This design was run with a modified .lib file in place of the original IHP SG13G2 PDK's. Gate delays, capacitances and power were changed (see the excerpt below), so these are not the results of the original IHP SG13G2. The PDK's .lef, .gds and wire RC files are unchanged.

<file path="config.mk">
export PLATFORM = ihp-sg13g2
export DESIGN_NAME = lcd_cmd_sequencer
export DESIGN_NICKNAME = d
export VERILOG_FILES = /design/src/rtl/lcd_cmd_sequencer.sv
export SDC_FILE = /design/constraint.sdc
export NUM_CORES = 1
export LEC_CHECK = 0
export BUFFER_PORTS_ARGS = -buffer_cell sg13g2_buf_2
export CORE_MARGIN = 25
export CORE_UTILIZATION = 58
export DETAILED_ROUTE_END_ITERATION = 10
export LIB_FILES = /design/modified/sg13g2_stdcell_typ_1p20V_25C.lib
export PLACE_DENSITY = 0.92
export SLEW_MARGIN = 20
export SYNTH_ARGS = -nofsm -noshare
export SYNTH_HDL_FRONTEND = slang
export SYNTH_SLANG_ARGS = --single-unit
</file>
<file path="constraint.sdc">
create_clock -name clk -period 2.85 [get_ports clk]
set_input_delay 0.57 -clock clk [delete_from_list [all_inputs] [get_ports clk]]
set_output_delay 0.57 -clock clk [all_outputs]
set_load 0.05 [all_outputs]
</file>
<file path="src/rtl/lcd_cmd_sequencer.sv">
// Command sequencer for an HD44780-style LCD: accepts opcodes, sequences
// command/data bytes to a byte driver and paces the long waits via counter flags.
module lcd_cmd_sequencer #(
  parameter int NFLAGS = 7,
  parameter int MODE   = 1,
  parameter int LINES  = 1,
  parameter int FONT   = 0,
  parameter int F_PWR  = 0,
  parameter int F_LONG = 2
) (
  input  logic              clk,
  input  logic              rst_n,
  input  logic [3:0]        cmd_in,
  input  logic [7:0]        cmd_arg,
  input  logic              cmd_valid,
  input  logic [NFLAGS-1:0] flags_in,
  input  logic              driver_rdy,
  output logic              cmd_ready,
  output logic              busy,
  output logic              init_done,
  output logic              ctrl_error,
  output logic              nctrl_count,
  output logic              ctrl_sel_count,
  output logic [1:0]        ctrl_sel_data,
  output logic              ctrl_enable_driver,
  output logic              ctrl_rs,
  output logic [7:0]        ctrl_cmd
);

  localparam logic [3:0] OP_NOP    = 4'd0;
  localparam logic [3:0] OP_INIT   = 4'd1;
  localparam logic [3:0] OP_CONFIG = 4'd2;
  localparam logic [3:0] OP_SEND   = 4'd3;
  localparam logic [3:0] OP_CLEAR  = 4'd4;
  localparam logic [3:0] OP_HOME   = 4'd5;
  localparam logic [3:0] OP_SHIFT  = 4'd6;
  localparam logic [3:0] OP_OFF    = 4'd7;

  localparam logic MODE_B  = (MODE != 0);
  localparam logic LINES_B = (LINES != 0);
  localparam logic FONT_B  = (FONT != 0);
  localparam logic [7:0] SETUP = {3'b001, ~MODE_B, LINES_B, FONT_B, 2'b00};

  typedef enum logic [2:0] {
    IDLE,
    PWR_WAIT,
    ISSUE,
    LONG_WAIT,
    DONE
  } state_t;

  state_t     state;
  logic [3:0] op;
  logic [7:0] arg;
  logic [1:0] byte_idx;
  logic       cmd_legal;
  logic       last_byte;
  logic       needs_long;

  function automatic logic [7:0] byte_for(input logic [3:0] f_op, input logic [7:0] f_arg,
                                          input logic [1:0] f_idx);
    logic [7:0] b;
    b = 8'h00;
    case (f_op)
      OP_INIT: begin
        case (f_idx)
          2'd0:    b = SETUP;
          2'd1:    b = 8'h06;
          2'd2:    b = 8'h0C;
          default: b = 8'h01;
        endcase
      end
      OP_CONFIG: b = {5'b00001, f_arg[2:0]};
      OP_SEND:   b = f_arg;
      OP_CLEAR:  b = 8'h01;
      OP_HOME:   b = 8'h02;
      OP_SHIFT:  b = {4'b0001, f_arg[1:0], 2'b00};
      OP_OFF:    b = 8'h08;
      default:   b = 8'h00;
    endcase
    return b;
  endfunction

  // NOP and INIT are always legal; everything else needs a completed INIT
  assign cmd_legal  = !cmd_in[3] && ((cmd_in <= OP_INIT) || init_done);
  assign last_byte  = (op == OP_INIT) ? (byte_idx == 2'd3) : 1'b1;
  assign needs_long = (op == OP_INIT) || (op == OP_CLEAR) || (op == OP_HOME);
  assign busy       = (state != IDLE);

  always_ff @(posedge clk or negedge rst_n) begin
    if (!rst_n) begin
      state              <= IDLE;
      op                 <= OP_NOP;
      arg                <= 8'h00;
      byte_idx           <= 2'd0;
      cmd_ready          <= 1'b1;
      init_done          <= 1'b0;
      ctrl_error         <= 1'b0;
      nctrl_count        <= 1'b1;
      ctrl_sel_count     <= 1'b0;
      ctrl_sel_data      <= 2'b00;
      ctrl_enable_driver <= 1'b0;
      ctrl_rs            <= 1'b0;
      ctrl_cmd           <= 8'h00;
    end else begin
      case (state)
        IDLE: begin
          if (cmd_valid && cmd_ready) begin
            if (!cmd_legal) begin
              ctrl_error <= 1'b1;
            end else begin
              ctrl_error <= 1'b0;
              op         <= cmd_in;
              arg        <= cmd_arg;
              byte_idx   <= 2'd0;
              cmd_ready  <= 1'b0;
              if (cmd_in == OP_NOP) begin
                state <= DONE;
              end else if (cmd_in == OP_INIT) begin
                state          <= PWR_WAIT;
                nctrl_count    <= 1'b0;
                ctrl_sel_count <= 1'b0;
              end else begin
                state          <= ISSUE;
                ctrl_sel_count <= 1'b1;
              end
            end
          end
        end
        PWR_WAIT: begin
          if (flags_in[F_PWR]) begin
            state          <= ISSUE;
            nctrl_count    <= 1'b1;
            ctrl_sel_count <= 1'b1;
          end
        end
        // Each byte gets a load cycle with enable low, so enable always
        // drops for at least one cycle between consecutive bytes.
        ISSUE: begin
          if (!ctrl_enable_driver) begin
            ctrl_cmd           <= byte_for(op, arg, byte_idx);
            ctrl_rs            <= (op == OP_SEND);
            ctrl_sel_data      <= (op == OP_SEND) ? 2'b10 : 2'b01;
            ctrl_enable_driver <= 1'b1;
          end else if (driver_rdy) begin
            ctrl_enable_driver <= 1'b0;
            if (!last_byte) begin
              byte_idx <= byte_idx + 2'd1;
            end else if (needs_long) begin
              state          <= LONG_WAIT;
              nctrl_count    <= 1'b0;
              ctrl_sel_count <= 1'b0;
            end else begin
              state          <= DONE;
              ctrl_sel_count <= 1'b0;
            end
          end
        end
        LONG_WAIT: begin
          if (flags_in[F_LONG]) begin
            state       <= DONE;
            nctrl_count <= 1'b1;
          end
        end
        DONE: begin
          state              <= IDLE;
          cmd_ready          <= 1'b1;
          ctrl_sel_data      <= 2'b00;
          ctrl_enable_driver <= 1'b0;
          if (op == OP_INIT) init_done <= 1'b1;
        end
        default: state <= IDLE;
      endcase
    end
  end

endmodule

</file>
<file path="ihp-sg13g2_excerpts/config.mk">
# Excerpt of ihp-sg13g2/config.mk
# A value set with ?= is a default, which the design's own settings replace.
export DONT_USE_CELLS += \
sg13g2_lgcp_1 \
sg13g2_sighold \
sg13g2_slgcp_1 \
sg13g2_dfrbp_2
export IO_PLACER_V ?= Metal2
export IO_PLACER_H ?= Metal3
export CORE_MARGIN ?= 17.5
export PLACE_DENSITY ?= 0.65
export MIN_ROUTING_LAYER    ?= Metal2
export MAX_ROUTING_LAYER    ?= Metal5
</file>
<file path="ihp-sg13g2_excerpts/tech.lef">
# Excerpt of ihp-sg13g2/lef/sg13g2_tech.lef
LAYER Metal1
  TYPE ROUTING ;
  DIRECTION HORIZONTAL ;
  PITCH 0.42 ;
  WIDTH 0.16 ;
END Metal1
LAYER Metal2
  TYPE ROUTING ;
  DIRECTION VERTICAL ;
  PITCH 0.48 ;
  WIDTH 0.20 ;
END Metal2
LAYER Metal3
  TYPE ROUTING ;
  DIRECTION HORIZONTAL ;
  PITCH 0.42 ;
  WIDTH 0.20 ;
END Metal3
LAYER Metal4
  TYPE ROUTING ;
  DIRECTION VERTICAL ;
  PITCH 0.48 ;
  WIDTH 0.20 ;
END Metal4
LAYER Metal5
  TYPE ROUTING ;
  DIRECTION HORIZONTAL ;
  PITCH 0.42 ;
  WIDTH 0.20 ;
END Metal5
# Excerpt of ihp-sg13g2/lef/sg13g2_stdcell.lef
SITE CoreSite
  CLASS CORE ;
  SIZE 0.48 BY 3.78 ;
END CoreSite
</file>
<file path="ihp-sg13g2_excerpts/setRC.tcl">
# Excerpt of ihp-sg13g2/setRC.tcl
# kohm/um and pF/um, for estimates until the routed wires are extracted.
set_layer_rc -layer Metal2 -resistance 2.53519E-03 -capacitance 1.69121E-04
set_layer_rc -layer Metal3 -resistance 1.54329E-03 -capacitance 1.82832E-04
set_layer_rc -layer Metal4 -resistance 6.31424E-04 -capacitance 1.66454E-04
set_layer_rc -layer Metal5 -resistance 6.84051E-04 -capacitance 8.57431E-05
set_wire_rc -signal -resistance 2.07259E-03 -capacitance 1.73072E-04
set_wire_rc -clock -resistance 2.48603E-03 -capacitance 1.44812E-04
</file>
<file path="ihp-sg13g2_excerpts/modified/cells.lib">
/* Modified .lib (not the original IHP SG13G2 values) */
/* Excerpt of the modified library that the flow read. It holds, for a selection of cell families,
   the type with the most instances after synthesis (run 1). Some cells of the worst setup path
   after synthesis (run 1) are included. Delay tables are given for some arcs of that path, cut to
   the rows and columns near its slews and loads. Of an arc's conditions, only those that set its
   delay on the path are kept. The other tables are samples, cut to their first index points.
   Everything else is left out. */
/* /design/modified/sg13g2_stdcell_typ_1p20V_25C.lib (modified) */
library (sg13g2_stdcell_typ_1p20V_25C) {
  delay_model : table_lookup;
  capacitive_load_unit (1,pf);
  leakage_power_unit : "1pW";
  time_unit : "1ns";
  voltage_unit : "1V";
  nom_voltage : 1.2;
  power_lut_template (POWER_7x7ds1) {
    variable_1 : input_transition_time;
    variable_2 : total_output_net_capacitance;
  }
  lu_table_template (TIMING_DELAY_7x7ds1) {
    variable_1 : input_net_transition;
    variable_2 : total_output_net_capacitance;
  }
  power_lut_template (passive_POWER_7x1ds1) {
    variable_1 : input_transition_time;
  }
  cell (sg13g2_a21o_1) {
    area : 12.7008;
    pin (X) {
      direction : "output";
      function : "((A1*A2)+B1)";
      timing () {
        related_pin : "B1";
        timing_sense : positive_unate;
        timing_type : combinational;
        when : "(A1 * !A2)";
        cell_fall (TIMING_DELAY_7x7ds1) {
          index_1 ("0.0186, 0.0966, 0.174");
          index_2 ("0.001, 0.0234, 0.039");
          values ( \
            "0.108168, 0.185704, 0.228841", \
            "0.14706, 0.225042, 0.268561", \
            "0.17539, 0.255194, 0.298945" \
          );
        }
      }
    }
    pin (A1) {
      direction : "input";
      capacitance : 0.00260888;
    }
    pin (A2) {
      direction : "input";
      capacitance : 0.00269505;
    }
    pin (B1) {
      direction : "input";
      capacitance : 0.00252636;
    }
  }
  cell (sg13g2_a21oi_1) {
    area : 9.072;
    cell_leakage_power : 83.5682;
    pin (Y) {
      direction : "output";
      function : "!((A1*A2)+B1)";
      internal_power () {
        related_pin : "B1";
        rise_power (POWER_7x7ds1) {
          index_1 ("0.0186, 0.0966");
          index_2 ("0.001, 0.0234, 0.039");
          values ( \
            "0.00222683, 0.00267113, 0.00263014", \
            "0.0021678, 0.00242401, 0.0024717" \
          );
        }
      }
    }
    pin (A1) {
      direction : "input";
      capacitance : 0.00289336;
    }
    pin (A2) {
      direction : "input";
      capacitance : 0.00292751;
    }
    pin (B1) {
      direction : "input";
      capacitance : 0.00276316;
    }
  }
  cell (sg13g2_and2_1) {
    area : 9.072;
    cell_leakage_power : 119.721;
    pin (X) {
      direction : "output";
      function : "(A*B)";
      timing () {
        related_pin : "B";
        timing_sense : positive_unate;
        timing_type : combinational;
        cell_fall (TIMING_DELAY_7x7ds1) {
          index_1 ("0.0186, 0.0966, 0.174");
          index_2 ("0.001, 0.0234");
          values ( \
            "0.094625, 0.181666", \
            "0.149943, 0.238726", \
            "0.186127, 0.276986" \
          );
        }
      }
    }
    pin (A) {
      direction : "input";
      capacitance : 0.00363586;
    }
    pin (B) {
      direction : "input";
      capacitance : 0.00362665;
    }
  }
  cell (sg13g2_buf_2) {
    area : 9.072;
    cell_leakage_power : 127.081;
    pin (X) {
      direction : "output";
      function : "A";
      timing () {
        related_pin : "A";
        timing_sense : positive_unate;
        timing_type : combinational;
        cell_rise (TIMING_DELAY_7x7ds1) {
          index_1 ("0.0186, 0.0966, 0.174");
          index_2 ("0.001, 0.0468");
          values ( \
            "0.0515828, 0.116106", \
            "0.0860277, 0.151545", \
            "0.108314, 0.175195" \
          );
        }
      }
    }
    pin (A) {
      direction : "input";
      capacitance : 0.00348362;
    }
  }
  cell (sg13g2_dfrbpq_1) {
    area : 48.9888;
    cell_leakage_power : 290.994;
    pin (Q) {
      direction : "output";
      function : "IQ";
      timing () {
        related_pin : "CLK";
        timing_sense : non_unate;
        timing_type : rising_edge;
        cell_rise (TIMING_DELAY_7x7ds1) {
          index_1 ("0.0186, 0.0966");
          index_2 ("0.001, 0.0234");
          values ( \
            "0.156312, 0.221556", \
            "0.193883, 0.259702" \
          );
        }
      }
    }
    pin (CLK) {
      direction : "input";
      capacitance : 0.00271429;
      internal_power () {
        rise_power (passive_POWER_7x1ds1) {
          index_1 ("0.0186, 0.0966, 0.174");
          values ( \
            "0.00905838, 0.00874161, 0.00876326" \
          );
        }
      }
    }
    pin (D) {
      direction : "input";
      capacitance : 0.00139123;
    }
    pin (RESET_B) {
      direction : "input";
      capacitance : 0.00498493;
    }
    ff (IQ,IQN) {
      clear : "RESET_B'";
      clocked_on : "CLK";
      next_state : "D";
    }
  }
  cell (sg13g2_inv_1) {
    area : 5.4432;
    cell_leakage_power : 53.5527;
    pin (Y) {
      direction : "output";
      function : "!(A)";
      timing () {
        related_pin : "A";
        timing_sense : negative_unate;
        timing_type : combinational;
        cell_rise (TIMING_DELAY_7x7ds1) {
          index_1 ("0.0186, 0.0966, 0.174");
          index_2 ("0.001, 0.0234, 0.039");
          values ( \
            "0.0281736, 0.116309, 0.175548", \
            "0.0545718, 0.174509, 0.236109", \
            "0.0677592, 0.220611, 0.289395" \
          );
        }
      }
    }
    pin (A) {
      direction : "input";
      capacitance : 0.00321154;
    }
  }
  cell (sg13g2_mux2_1) {
    area : 18.144;
    cell_leakage_power : 211.852;
    pin (X) {
      direction : "output";
      function : "(!S*A0)+(S*A1)";
      timing () {
        related_pin : "S";
        timing_sense : negative_unate;
        timing_type : combinational;
        when : "(A0 * !A1)";
        cell_fall (TIMING_DELAY_7x7ds1) {
          index_1 ("0.0186, 0.0966");
          index_2 ("0.001, 0.0234");
          values ( \
            "0.203752, 0.300885", \
            "0.252828, 0.349856" \
          );
        }
      }
      internal_power () {
        related_pin : "S";
        rise_power (POWER_7x7ds1) {
          index_1 ("0.0186, 0.0966");
          index_2 ("0.001, 0.0234, 0.039");
          values ( \
            "0.0114367, 0.0119163, 0.0119509", \
            "0.0113216, 0.0117769, 0.0118505" \
          );
        }
      }
    }
    pin (A0) {
      direction : "input";
      capacitance : 0.00308641;
    }
    pin (A1) {
      direction : "input";
      capacitance : 0.00320192;
    }
    pin (S) {
      direction : "input";
      capacitance : 0.00560584;
    }
  }
  cell (sg13g2_nand2_1) {
    area : 7.2576;
    cell_leakage_power : 78.8082;
    pin (Y) {
      direction : "output";
      function : "!(A*B)";
      timing () {
        related_pin : "A";
        timing_sense : negative_unate;
        timing_type : combinational;
        cell_rise (TIMING_DELAY_7x7ds1) {
          index_1 ("0.0186, 0.0966, 0.174");
          index_2 ("0.001, 0.0234, 0.039");
          values ( \
            "0.0274888, 0.105101, 0.157416", \
            "0.0528838, 0.156711, 0.210892", \
            "0.065557, 0.197603, 0.258255" \
          );
        }
      }
    }
    pin (A) {
      direction : "input";
      capacitance : 0.00285707;
    }
    pin (B) {
      direction : "input";
      capacitance : 0.00294834;
    }
  }
  cell (sg13g2_nor2_1) {
    area : 7.2576;
    cell_leakage_power : 62.1926;
    pin (Y) {
      direction : "output";
      function : "!(A+B)";
    }
    pin (A) {
      direction : "input";
      capacitance : 0.00331434;
    }
    pin (B) {
      direction : "input";
      capacitance : 0.00318178;
    }
  }
  cell (sg13g2_nor2_2) {
    area : 10.8864;
    pin (Y) {
      direction : "output";
      function : "!(A+B)";
      timing () {
        related_pin : "A";
        timing_sense : negative_unate;
        timing_type : combinational;
        cell_rise (TIMING_DELAY_7x7ds1) {
          index_1 ("0.0186, 0.0966");
          index_2 ("0.001, 0.0234");
          values ( \
            "0.0350612, 0.0945207", \
            "0.055828, 0.121839" \
          );
        }
      }
    }
    pin (A) {
      direction : "input";
      capacitance : 0.00632562;
    }
    pin (B) {
      direction : "input";
      capacitance : 0.00610871;
    }
  }
  cell (sg13g2_nor3_1) {
    area : 9.072;
    pin (Y) {
      direction : "output";
      function : "!(A+B+C)";
      timing () {
        related_pin : "C";
        timing_sense : negative_unate;
        timing_type : combinational;
        cell_fall (TIMING_DELAY_7x7ds1) {
          index_1 ("0.0186, 0.0966, 0.174");
          index_2 ("0.001, 0.0234");
          values ( \
            "0.021239, 0.0652432", \
            "0.0422068, 0.106304", \
            "0.0532312, 0.13687" \
          );
        }
      }
    }
    pin (A) {
      direction : "input";
      capacitance : 0.00328197;
    }
    pin (B) {
      direction : "input";
      capacitance : 0.00329426;
    }
    pin (C) {
      direction : "input";
      capacitance : 0.00315965;
    }
  }
  cell (sg13g2_o21ai_1) {
    area : 9.072;
    cell_leakage_power : 94.98;
    pin (Y) {
      direction : "output";
      function : "!((A1+A2)*B1)";
      timing () {
        related_pin : "A1";
        timing_sense : negative_unate;
        timing_type : combinational;
        cell_rise (TIMING_DELAY_7x7ds1) {
          index_1 ("0.0186, 0.0966");
          index_2 ("0.001, 0.0234");
          values ( \
            "0.0695152, 0.232572", \
            "0.0991622, 0.266273" \
          );
        }
      }
    }
    pin (A1) {
      direction : "input";
      capacitance : 0.00448416;
    }
    pin (A2) {
      direction : "input";
      capacitance : 0.004443;
    }
    pin (B1) {
      direction : "input";
      capacitance : 0.00426881;
    }
  }
  cell (sg13g2_or4_1) {
    area : 14.5152;
    cell_leakage_power : 71.9832;
    pin (X) {
      direction : "output";
      function : "(A+B+C+D)";
      timing () {
        related_pin : "A";
        timing_sense : positive_unate;
        timing_type : combinational;
        cell_rise (TIMING_DELAY_7x7ds1) {
          index_1 ("0.0186, 0.0966");
          index_2 ("0.001, 0.0234");
          values ( \
            "0.058093, 0.117984", \
            "0.0951418, 0.154901" \
          );
        }
      }
    }
    pin (A) {
      direction : "input";
      capacitance : 0.00245846;
    }
    pin (B) {
      direction : "input";
      capacitance : 0.00237229;
    }
    pin (C) {
      direction : "input";
      capacitance : 0.00234117;
    }
    pin (D) {
      direction : "input";
      capacitance : 0.00226318;
    }
  }
  cell (sg13g2_xor2_1) {
    area : 14.5152;
    cell_leakage_power : 173.728;
    pin (X) {
      direction : "output";
      function : "(A^B)";
      timing () {
        related_pin : "A";
        timing_sense : non_unate;
        timing_type : combinational;
        cell_rise (TIMING_DELAY_7x7ds1) {
          index_1 ("0.0186, 0.0966");
          index_2 ("0.001, 0.0234");
          values ( \
            "0.0575517, 0.186854", \
            "0.0855928, 0.219292" \
          );
        }
      }
    }
    pin (A) {
      direction : "input";
      capacitance : 0.00568782;
    }
    pin (B) {
      direction : "input";
      capacitance : 0.00508425;
    }
  }
}
</file>
# results with the modified .lib
## Word-level counts from Yosys, hierarchy flattened

Cells that the tools add are included.

| storage, ports and cells | value |
|---|---|
| flip-flop bits (word level) | 34 |
| input bits | 23 |
| output and inout bits | 18 |
| logic and storage cells | 117 |

| operators by class | value |
|---|---|
| add/subtract/negate cells | 1 |
| magnitude comparators | 1 |
| eq/ne operators | 27 |
| multiplexer cells | 49 |
| bitwise logic cells | 1 |
| reduce and logical (&&, ||, !) cells | 25 |

Operators with widths:

| cell | count |
|---|---|
| 8-bit case mux with 7 select lines | 1 |
| 3-bit 2-to-1 mux | 9 |
| 2-bit != test (second input constant) | 12 |
| 1-bit 2-to-1 mux | 23 |
| 6-bit case mux with 3 select lines | 1 |
| 4-bit by 3-bit equality test with 1-bit output (second input constant) | 4 |
| 2-bit 2-to-1 mux | 8 |
| 3-bit case mux with 4 select lines | 1 |
| 11-bit AND reduction | 1 |
| 4-bit by 1-bit equality test with 1-bit output (second input constant) | 2 |
| 4-bit by 2-bit equality test with 1-bit output (second input constant) | 2 |
| 2-bit case mux with 2 select lines | 2 |
| 2-bit AND reduction | 4 |
| 8-bit AND reduction | 1 |
| 7-bit AND reduction | 1 |
| 3-bit by 2-bit equality test with 1-bit output (second input constant) | 2 |
| 3-bit AND reduction | 2 |
| 6-bit AND reduction | 1 |
| 2-bit nonzero test | 3 |
| 3-bit nonzero test | 2 |
| 2-bit equality test (second input constant) | 2 |
| 4-bit by 1-bit less-or-equal comparator with 1-bit output (second input constant) | 1 |
| 4-bit logical NOT | 1 |
| 1-bit case mux with 2 select lines | 2 |
| other kinds (13) | 16 |

## Logic depth before layout (Yosys ltp)

Gate-level depths: netlist (run 1).

| logic depth | value |
|---|---|
| depth after elaboration | 8 |
| depth in mapped cells | 7 |
| gate-level depth less buffers | 6 |

## Least setup slack after synthesis (run 1)

No wires, ideal clock.

| timing | value |
|---|---|
| path kind | input port to flip-flop |
| start | input driver_rdy |
| end | register state[0] |
| library setup time | 0.128 ns |
| data arrival time | 1.363 ns |
| data required time | 2.722 ns |
| setup slack | 1.359 ns |
| cell stages on the path | 6 |
| buffers on the path | 0 |
| path through | and2_1 > nor3_1 > a21o_1 > and2_1 > nor2_2 > mux2_1 |

| between the ends | value |
|---|---|
| word-level cells in the longest chain between the ends | 2 |

Ends and longest elaborated chain:

| element | RTL line | text |
|---|---|---|
| start: declaration | 17 | `input logic driver_rdy,` |
| 2-bit != test (no source line) | - |  |
| 7-bit AND reduction (no source line) | - |  |
| end signal: assignment | 92 | `state <= IDLE;` |
| end signal: assignment | 118 | `state <= DONE;` |
| end signal: assignment | 120 | `state <= PWR_WAIT;` |
| end: declaration | 52 | `state_t state;` |

Every way passes these cells.
A chain may end at the register's enable or synchronous reset.

## Worst setup path after layout (run 1)

| timing | value |
|---|---|
| start | register state[1] |
| end | output busy |

| between the ends | value |
|---|---|
| word-level cells in the longest chain between the ends | 1 |

Ends and longest elaborated chain:

| element | RTL line | text |
|---|---|---|
| 3-bit nonzero test | 88 | `assign busy = (state != IDLE);` |
| end: declaration | 19 | `output logic busy,` |

Every way passes these cells.

## Cells and area after synthesis (run 1), for the excerpt's cell types

Cells by type:

| cell type | count | area of all instances (sq um) |
|---|---|---|
| dfrbpq_1 | 34 | 1,665.6 |
| a21oi_1 | 17 | 154.2 |
| o21ai_1 | 16 | 145.2 |
| inv_1 | 16 | 87.1 |
| nor2_1 | 13 | 94.3 |
| mux2_1 | 12 | 217.7 |
| nand2_1 | 11 | 79.8 |
| nor3_1 | 8 | 72.6 |
| and2_1 | 5 | 45.4 |
| a21o_1 | 4 | 50.8 |
| nor2_2 | 3 | 32.7 |
| buf_2 | 2 | 18.1 |
| or4_1 | 1 | 14.5 |
| xor2_1 | 1 | 14.5 |
| other types (15) | 34 | 379.0 |
| total | 177 | 3,071.6 |

## Slew, load and delay along the worst setup path after synthesis (run 1)

No wires, ideal clock.

| launch | value |
|---|---|
| path kind | input port to flip-flop |
| arrival at the input port | 0.5700 ns |

Arcs:

| cell type | pins | transitions | slew at the input (ns) | load capacitance (pF) | cell delay (ns) |
|---|---|---|---|---|---|
| and2_1 | B to X | rise to rise | 0.0000 | 0.0093 | 0.1369 |
| nor3_1 | C to Y | rise to fall | 0.0882 | 0.0025 | 0.0440 |
| a21o_1 | B1 to X | fall to fall | 0.0326 | 0.0097 | 0.1452 |
| and2_1 | B to X | fall to fall | 0.0566 | 0.0107 | 0.1598 |
| nor2_2 | A to Y | fall to rise | 0.0682 | 0.0093 | 0.0718 |
| mux2_1 | S to X | rise to fall | 0.0660 | 0.0014 | 0.2353 |

| end of the path | value |
|---|---|
| data arrival time | 1.3630 ns |
| data required time | 2.7223 ns |
| setup slack | 1.3593 ns |

# results with the modified .lib
==> impl_metrics.py, run 1 <==
metrics = {
    "die": {
        "core_area_sq_um": 4900,
        "num_tap_cells": 0,
        "dieArea_sq_um": 15100,
        "ios": 41,
        "chipHeight_microns": 123,
        "die_w_microns": 123,
        "num_rows": 18,
        "start_util": 0.627,
    },
    "logic_synthesis": {
        "netlist_instances": 177,
        "syn_avg_cell_area_sq_um": 17.4,
        "synth_seq_area_share": 0.542,
        "synth_fp_nets": 200,
        "mappedNetlistArea_sq_um": 3070,
        "ys_ff_latch": 34,
        "synth_cell_type_count": 29,
        "ys_warn_count": 1,
    },
    "global_routing": {
        "grt_pass1_vias": 1476,
        "grt_overflow_total": 0,
        "grt_max_degree": 9,
        "grt_pass1_wl_microns": 9220,
        "antenna_found_initial": 0,
        "grt_usage": 0.0547,
    },
    "clocking": {
        "cts_made_buffers": 9,
        "cts_setup_buffers": 0,
        "clkTransAtPathRegs_ns": 0.04,
        "clk_latency_ns": 0.22,
        "htree_levels": 3,
        "cts-root-buf": "buf_4",
        "cts_tree": "done",
        "clock_path_buffers": 2,
        "cts.sinks": 34,
        "cts_resized": 0,
        "ctsHoldBuffers": 0,
    },
    "worst_setup_path": {
        "reg2reg_from": "state[1]",
        "r2r_slack_ns": 1.39,
        "crit_arrival_ns": 0.95,
        "r2r-end": "state[0]",
        "end_kind": "output port",
        "cp_max_fo": 7,
        "cp.required_ns": 2.28,
        "worst-setup-path-type": "flop to output port",
        "startpoint_type": "flop",
        "reg2reg_depth": 7,
        "crit_start": "state[1]",
    },
    "detailed_routing": {
        "postRouteAntennaNets": 0,
        "drc_errors": 0,
        "drt_iter0_markers": 100,
        "dr_wl_metal3_microns": 2700,
        "drtPass1Iterations": 4,
        "wl_microns": 5930,
        "wl_metal4_microns": 217,
        "vias_per_cell": 6.21,
        "wl_per_cell_microns": 25.4,
        "wl_metal2_microns": 3010,
        "vias": 1448,
    },
    "placed_design": {
        "place.port_buffers": 35,
        "place_area_sq_um": 3420,
        "place_inst": 218,
        "routabilityCongestion": 0.510,
        "dp_hpwl_microns": 4510,
    },
    "sta": {
        "period_share": 0.534,
        "tightest_slew_ns": 0.260,
        "finalHoldViolations": 0,
        "report.final.slew_viol_count": 0,
        "fin_tns_setup_ns": 0,
        "period_needed_ns": 1.52,
        "rsz0062_at_grt": "no",
        "max-slew-margin-rel": 0.896,
        "setup_viol": 0,
        "clock_skew_ns": 0.00530,
        "max_freq_mhz": 657,
        "drv_fanout": 0,
    },
    "layout": {
        "fin_area_sq_um": 3600,
        "fin_nets": 252,
        "fin_util": 0.734,
        "layout_common_cells": "buf_2 (35), dfrbpq_1 (34), a21oi_1 (17)",
        "instances_no_fill": 233,
        "fillerInstances": 227,
        "n_antenna_cell": 0,
        "layout_commonest_cell": "buf_2",
        "drive_gt1_frac": 0.227,
        "area_delta_synth_final_pct": 17.1,
    },
    "hold_path": {
        "hold_end": "cmd_ready",
        "hold_path.class": "flop to flop",
        "hold_depth": 2,
        "worst_hold_startpoint": "cmd_ready",
    },
    "power": {
        "p_leak_nw": 79.7,
        "peakVddDrop_mv": 5.25,
        "pwr_density_cell_nw_per_um2": 515,
        "finalPower_w": 0.00185,
    },
    "flow_run": {
        "drv_cap": 0,
    },
    "run_status": {
        "status": "complete, no violations",
    },
}
cells by family (layout without fill, tap and decap cells):
group	after synthesis	count (layout)	synth area share
XOR/XNOR	1	1	0.00473
flip-flops	34	34	0.542
buffers and inverters	21	77	0.0449
multiplexers	13	13	0.0774
AND/OR/NAND/NOR	62	62	0.181
AO/OA/AOI/OAI	46	46	0.149
where the power goes:
part           switching, W  internal [W]  total [W]
Clock              0.000121      0.000139   0.000260
Combinational      0.000462      0.000291   0.000753
Sequential        0.0000927      0.000746   0.000838
layer usage:
layer	part of all wire	vias up	GRT usage
Metal1	-	751	-
Metal2	0.51	649	0.136
Metal3	0.46	48	0.0882
Metal4	0.037	0	0
Metal5	0	-	0
registers in the layout, indices dropped and copies added (netlist names), 2 cells and up:
signal / cells
ctrl_cmd: 8
op: 4
arg: 8
byte_idx: 2
ctrl_sel_data: 2
state: 3
synthesized netlist by cell type (all sizes together):
| cell type | n | area (sq um) |
|---|---|---|
| a21o | 4 | 50.8 |
| a21oi | 17 | 154 |
| a221oi | 3 | 43.5 |
| a22oi | 6 | 65.1 |
| and2 | 6 | 56.2 |
| buf | 4 | 39.9 |
| dfrbpq | 34 | 1670 |
| inv | 17 | 98.0 |
| mux2 | 13 | 238 |
| nand2 | 13 | 102 |
| nand2b | 5 | 45.4 |
| nand3 | 3 | 27.2 |
| nand3b | 4 | 50.8 |
| nor2 | 16 | 127 |
| nor2b | 3 | 30.8 |
| nor3 | 8 | 72.6 |
| nor4 | 2 | 21.8 |
| o21ai | 16 | 145 |
| or2 | 1 | 9.07 |
| or4 | 1 | 14.5 |
| xor2 | 1 | 14.5 |
critical path: stages (launching register included):
cell	delay, ns
dfrbpq_1	0.20
buf_1	0.13
nor2_2	0.10
nand2_2	0.14
buf_2	0.16
per-stage QoR:
stage,hold WS (ns),setup slack (ns)
2_1_floorplan,0.271,1.36
3_3_place_gp,0.283,1.23
3_5_place_dp,0.288,1.21
4_1_cts,0.297,1.34
5_1_grt,0.328,1.27
6_report,0.296,1.33
how the worst max path moves through the flow:
stage          slack (ns)       end  cells past startpoint
6_report             1.33      busy                      4
5_1_grt              1.27      busy                      4
4_1_cts              1.34      busy                      4
3_5_place_dp         1.21  state[0]                      7
3_3_place_gp         1.23  state[0]                      7
2_1_floorplan        1.36  state[0]                      6
layout make-up:
| class | count | area (sq um) | share of cell area |
|---|---|---|---|
| Inverter | 17 | 98.0 | 0.0272 |
| Clock buffer | 15 | 174 | 0.0484 |
| Timing Repair Buffer | 45 | 390 | 0.108 |
| Sequential cell | 34 | 1670 | 0.463 |
| Multi-Input combinational cell | 122 | 1270 | 0.353 |
No activity file was read; power rests on OpenSTA's default activity.
==> run 2: changes to the inputs <==
Settings changed: CORE_UTILIZATION 58 to 54, PLACE_DENSITY 0.92 to 0.87.
Clock period 2.85 ns to 1.5 ns, I/O delays scaled along.
# results with the modified .lib
==> run 2 against run 1 <==
Against the previous run:
- sequential power up 90%
- power grew 91%
- global-route usage increased by 0.22 points
- count of clock-buffer cells in the layout unchanged
- utilization decreased by 5.5 points
- wire length grew 1.9%
- sequential share of layout area is 0.69 points lower
- non-clock buffer count grew 6
- register-to-register slack lost 1.2 ns
- critical path depth increased by 2
- worst hold slack is essentially flat
- critical path type is now flop to flop
- largest cell class unchanged
==> impl_metrics.py, run 2 (synthesis gave the netlist of run 1 again) <==
metrics = {
    "clocking": {
        "htree_levels": 3,
        "ctsHoldBuffers": 0,
        "cts.sinks": 34,
        "clock_path_buffers": 2,
        "cts_made_buffers": 9,
        "clkTransAtPathRegs_ns": 0.04,
        "cts_resized": 0,
        "clk_latency_ns": 0.21,
        "cts-root-buf": "buf_4",
        "cts_setup_buffers": 0,
        "cts_tree": "done",
    },
    "detailed_routing": {
        "wl_microns": 6040,
        "postRouteAntennaNets": 0,
        "drtPass1Iterations": 4,
        "vias": 1459,
        "drc_errors": 0,
        "wl_per_cell_microns": 25.3,
        "vias_per_cell": 6.10,
        "drt_iter0_markers": 148,
    },
    "die": {
        "num_rows": 19,
        "chipHeight_microns": 125,
        "num_tap_cells": 0,
        "ios": 41,
        "start_util": 0.571,
        "die_w_microns": 125,
        "dieArea_sq_um": 15700,
        "core_area_sq_um": 5380,
    },
    "worst_setup_path": {
        "crit_arrival_ns": 1.38,
        "r2r_slack_ns": 0.18,
        "end_kind": "flop",
        "worst-setup-path-type": "flop to flop",
        "cp_max_fo": 7,
        "crit_start": "state[1]",
        "r2r-end": "nctrl_count",
        "startpoint_type": "flop",
        "reg2reg_from": "state[1]",
        "reg2reg_depth": 6,
        "cp.required_ns": 1.56,
    },
    "power": {
        "p_int_w": 0.00225,
        "swShare": 0.365,
        "p_switching_w": 0.00129,
        "clock_power_share": 0.139,
        "p_leak_nw": 101,
        "peakVddDrop_mv": 5.90,
        "finalPower_w": 0.00354,
        "pwr_density_cell_nw_per_um2": 971,
        "combPwrFrac": 0.414,
        "seqPwrFrac": 0.447,
    },
    "global_routing": {
        "antenna_found_initial": 0,
        "grt_max_degree": 9,
        "grt_pass1_wl_microns": 9780,
        "grt_overflow_total": 0,
        "grt_pass1_vias": 1481,
        "grt_usage": 0.0570,
    },
    "layout": {
        "layout_commonest_cell": "buf_2",
        "fin_nets": 258,
        "area_delta_synth_final_pct": 18.8,
        "reg.largest.list": "arg: 8 flops, ctrl_cmd: 8 flops, op: 4 flops",
        "n_antenna_cell": 0,
        "multiInputGateArea_sq_um": 1270,
        "seqCellArea_sq_um": 1670,
        "layout_common_cells": "buf_2 (37), dfrbpq_1 (34), buf_1 (19)",
        "drive_gt1_frac": 0.234,
        "fillerInstances": 270,
    },
    "sta": {
        "clock_skew_ns": 0.00284,
        "tightest_slew_ns": 0.246,
        "fin_tns_setup_ns": 0,
        "setup_viol": 0,
        "report.final.slew_viol_count": 0,
        "period_needed_ns": 1.32,
        "period_share": 0.881,
        "max_freq_mhz": 757,
        "rsz0062_at_grt": "no",
        "finalHoldViolations": 0,
        "max-slew-margin-rel": 0.902,
        "drv_fanout": 0,
    },
    "hold_path": {
        "hold_path.class": "primary input to async pin",
    },
    "placed_design": {
        "dp_hpwl_microns": 4720,
        "routabilityCongestion": 0.510,
        "place.port_buffers": 35,
    },
    "run_status": {
        "status": "complete, no violations",
    },
    "flow_run": {
        "drv_cap": 0,
    },
}
==> run 2: metal layers <==
layer / up-vias / GRT usage / wire (microns)
Metal3: 55 / 0.0857 / 2580
Metal2: 638 / 0.148 / 3160
Metal1: 762 / - / -
Metal5: - / 0 / 58
Metal4: 4 / 0.00147 / 244
==> run 2: power by group through the flow <==
| stage | clock [W] | sequential (W) | combinational (W) |
|---|---|---|---|
| finish | 0.000492 | 0.00159 | 0.00147 |
| CTS | 0.000506 | 0.00159 | 0.00148 |
| global placement | 0 | 0.00159 | 0.00142 |
| detailed placement | 0 | 0.00160 | 0.00145 |
| floorplan | 0 | 0.00183 | 0.000810 |
| global route | 0.000551 | 0.00162 | 0.00160 |
==> run 2: worst max-delay path, cell delays in order, from the launching register on <==
cell	delay (ns)
dfrbpq_1	0.26
nand2b_1	0.19
nand2b_1	0.19
or2_1	0.13
o21ai_1	0.09
nand2b_1	0.12
a221oi_1	0.19
==> run 2: cell type report <==
class / count / area share
timing repair buffer: 51 / 0.122
multi-input combinational: 122 / 0.347
sequential: 34 / 0.456
inverter: 17 / 0.0268
clock buffer: 15 / 0.0477
==> run 2: per-stage QoR <==
stage / hold WS, ns / util / setup slack, ns / std cells / instance area (sq um)
floorplan: 0.271 / - / 0.155 / 177 / 3070
global placement: 0.286 / 0.646 / 0.155 / 224 / 3480
detailed placement: 0.296 / 0.646 / 0.129 / 224 / 3480
CTS: 0.289 / 0.679 / 0.174 / 239 / 3650
global route: 0.283 / 0.679 / 0.0539 / 239 / 3650
finish: 0.297 / 0.679 / 0.179 / 239 / 3650
==> run 2: worst max path at each step <==
stage / end / slack, ns / depth (start not counted)
floorplan: state[0] / 0.16 / 6
detailed placement: state[0] / 0.13 / 7
finish: nctrl_count / 0.18 / 6
global route: ctrl_cmd[5] / 0.05 / 6
CTS: nctrl_count / 0.17 / 6
global placement: state[0] / 0.16 / 7
==> run 3: changes to the inputs <==
Settings changed: REMOVE_ABC_BUFFERS set to 1.
# results with the modified .lib
==> run 3 against run 2 <==
Against the previous run:
- global-route usage is 0.55 points lower
- highest routed layer is now Metal4
- setup slack got worse by 0.039 ns
- first-iteration DRC count decreased by 29%
- register-to-register slack got worse by 0.04 ns
- via count shrank 3.4%
==> impl_metrics.py, run 3 (synthesis gave the netlist of run 1 again) <==
metrics = {
    "die": {
        "die_w_microns": 125,
        "ios": 41,
        "chipHeight_microns": 125,
        "start_util": 0.571,
        "num_tap_cells": 0,
        "num_rows": 19,
        "dieArea_sq_um": 15700,
        "core_area_sq_um": 5380,
    },
    "power": {
        "peakVddDrop_mv": 6.09,
        "p_leak_nw": 104,
        "pwr_density_cell_nw_per_um2": 961,
    },
    "sta": {
        "drv_fanout": 0,
        "fin_tns_setup_ns": 0,
        "max-slew-margin-rel": 0.903,
        "clock_skew_ns": 0.00326,
        "hold_slack_ns": 0.296,
        "report.final.slew_viol_count": 0,
        "tightest_slew_ns": 0.242,
        "setup_viol": 0,
        "setup_slack_ns": 0.140,
        "max_freq_mhz": 735,
        "finalHoldViolations": 0,
        "period_needed_ns": 1.36,
        "period_share": 0.906,
        "rsz0062_at_grt": "no",
    },
    "worst_setup_path": {
        "end_kind": "flop",
        "worst-setup-path-type": "flop to flop",
        "cp_cell_sequence": "nor2_2, nand2_2, or4_1, buf_1, mux2_1",
        "slowest_delay_ns": 0.28,
        "cp.required_ns": 1.59,
        "crit_start": "state[1]",
        "crit_arrival_ns": 1.45,
        "cp_max_fo": 7,
        "cpMaxStageDelayCell": "or4_1",
        "startpoint_type": "flop",
        "reg2reg_from": "state[1]",
    },
    "detailed_routing": {
        "drtPass1Iterations": 4,
        "vias": 1410,
        "wl_microns": 5560,
        "drt_iter0_markers": 105,
        "postRouteAntennaNets": 0,
        "vias_per_cell": 5.95,
        "drc_errors": 0,
        "wl_per_cell_microns": 23.5,
    },
    "hold_path": {
        "worst_hold_startpoint": "cmd_ready",
        "hold_path.class": "flop to flop",
    },
    "layout": {
        "area_delta_synth_final_pct": 18.1,
        "seqCellArea_sq_um": 1670,
        "layout_commonest_cell": "buf_2",
        "fin_nets": 256,
        "n_antenna_cell": 0,
        "fin_area_sq_um": 3630,
        "layout_common_cells": "buf_2 (37), dfrbpq_1 (34), buf_1 (18)",
        "fillerInstances": 264,
        "drive_gt1_frac": 0.232,
        "reg.largest.list": "arg: 8 flops, ctrl_cmd: 8 flops, op: 4 flops",
        "multiInputGateArea_sq_um": 1270,
    },
    "placed_design": {
        "place_area_sq_um": 3450,
        "place_ws_ns": 0.126,
        "place.port_buffers": 35,
        "routabilityCongestion": 0.507,
        "dp_hpwl_microns": 4450,
    },
    "clocking": {
        "cts-root-buf": "buf_4",
        "cts_made_buffers": 9,
        "cts_tree": "done",
        "cts_resized": 0,
        "cts.sinks": 34,
        "clkTransAtPathRegs_ns": 0.04,
        "ctsHoldBuffers": 0,
        "cts_setup_buffers": 0,
        "clock_path_buffers": 2,
        "htree_levels": 3,
        "clk_latency_ns": 0.22,
    },
    "global_routing": {
        "grt_pass1_wl_microns": 8830,
        "grt_max_degree": 9,
        "antenna_found_initial": 0,
        "grt_pass1_vias": 1433,
        "grt_overflow_total": 0,
        "grt_usage": 0.0514,
    },
    "run_status": {
        "status": "complete, no violations",
    },
    "flow_run": {
        "drv_cap": 0,
    },
}
[run 3: final timing paths]
check	cells after the start	endpoint	slack (ns)
setup / recovery	5	arg[1]	0.14
hold / removal	2	cmd_ready	0.30
setup reg to reg	5	arg[1]	0.14
hold reg to reg	2	cmd_ready	0.30
max in group asynchronous	3	init_done	0.83
min in group asynchronous	1	ctrl_sel_data[1]	0.31
[run 3: through the flow]
| stage | utilization | instances | total power (W) |
|---|---|---|---|
| after floorplan | - | 173 | 0.00262 |
| after global routing | 0.675 | 237 | 0.00371 |
| after CTS | 0.675 | 237 | 0.00351 |
| after global placement | 0.642 | 222 | 0.00300 |
| final | 0.675 | 237 | 0.00349 |
| after detailed placement | 0.642 | 222 | 0.00303 |
[run 3: cell type report]
cell class,instances,area share
sequential,34,0.459
multi-input combinational,122,0.350
timing repair buffer,49,0.116
clock buffer,15,0.0480
inverter,17,0.0270
[run 3: worst max-delay path, delay by kind of cell (launching register included)]
kind,cells,cell delay [ns]
buffers and inverters,1,0.19
multiplexers,1,0.25
AND/OR/NAND/NOR,3,0.56
flip-flops,1,0.24
[run 3: power breakdown]
group | switching, W | internal, W
clock network | 0.000219 | 0.000264
registers | 0.000183 | 0.00142
logic | 0.000840 | 0.000565
total | 0.00124 | 0.00225
[run 3: routing by layer]
| layer | GRT usage | wire length, microns |
|---|---|---|
| Metal2 | 0.128 | 2750 |
| Metal3 | 0.0828 | 2640 |
| Metal4 | 0 | 168 |
| Metal5 | 0 | 0 |
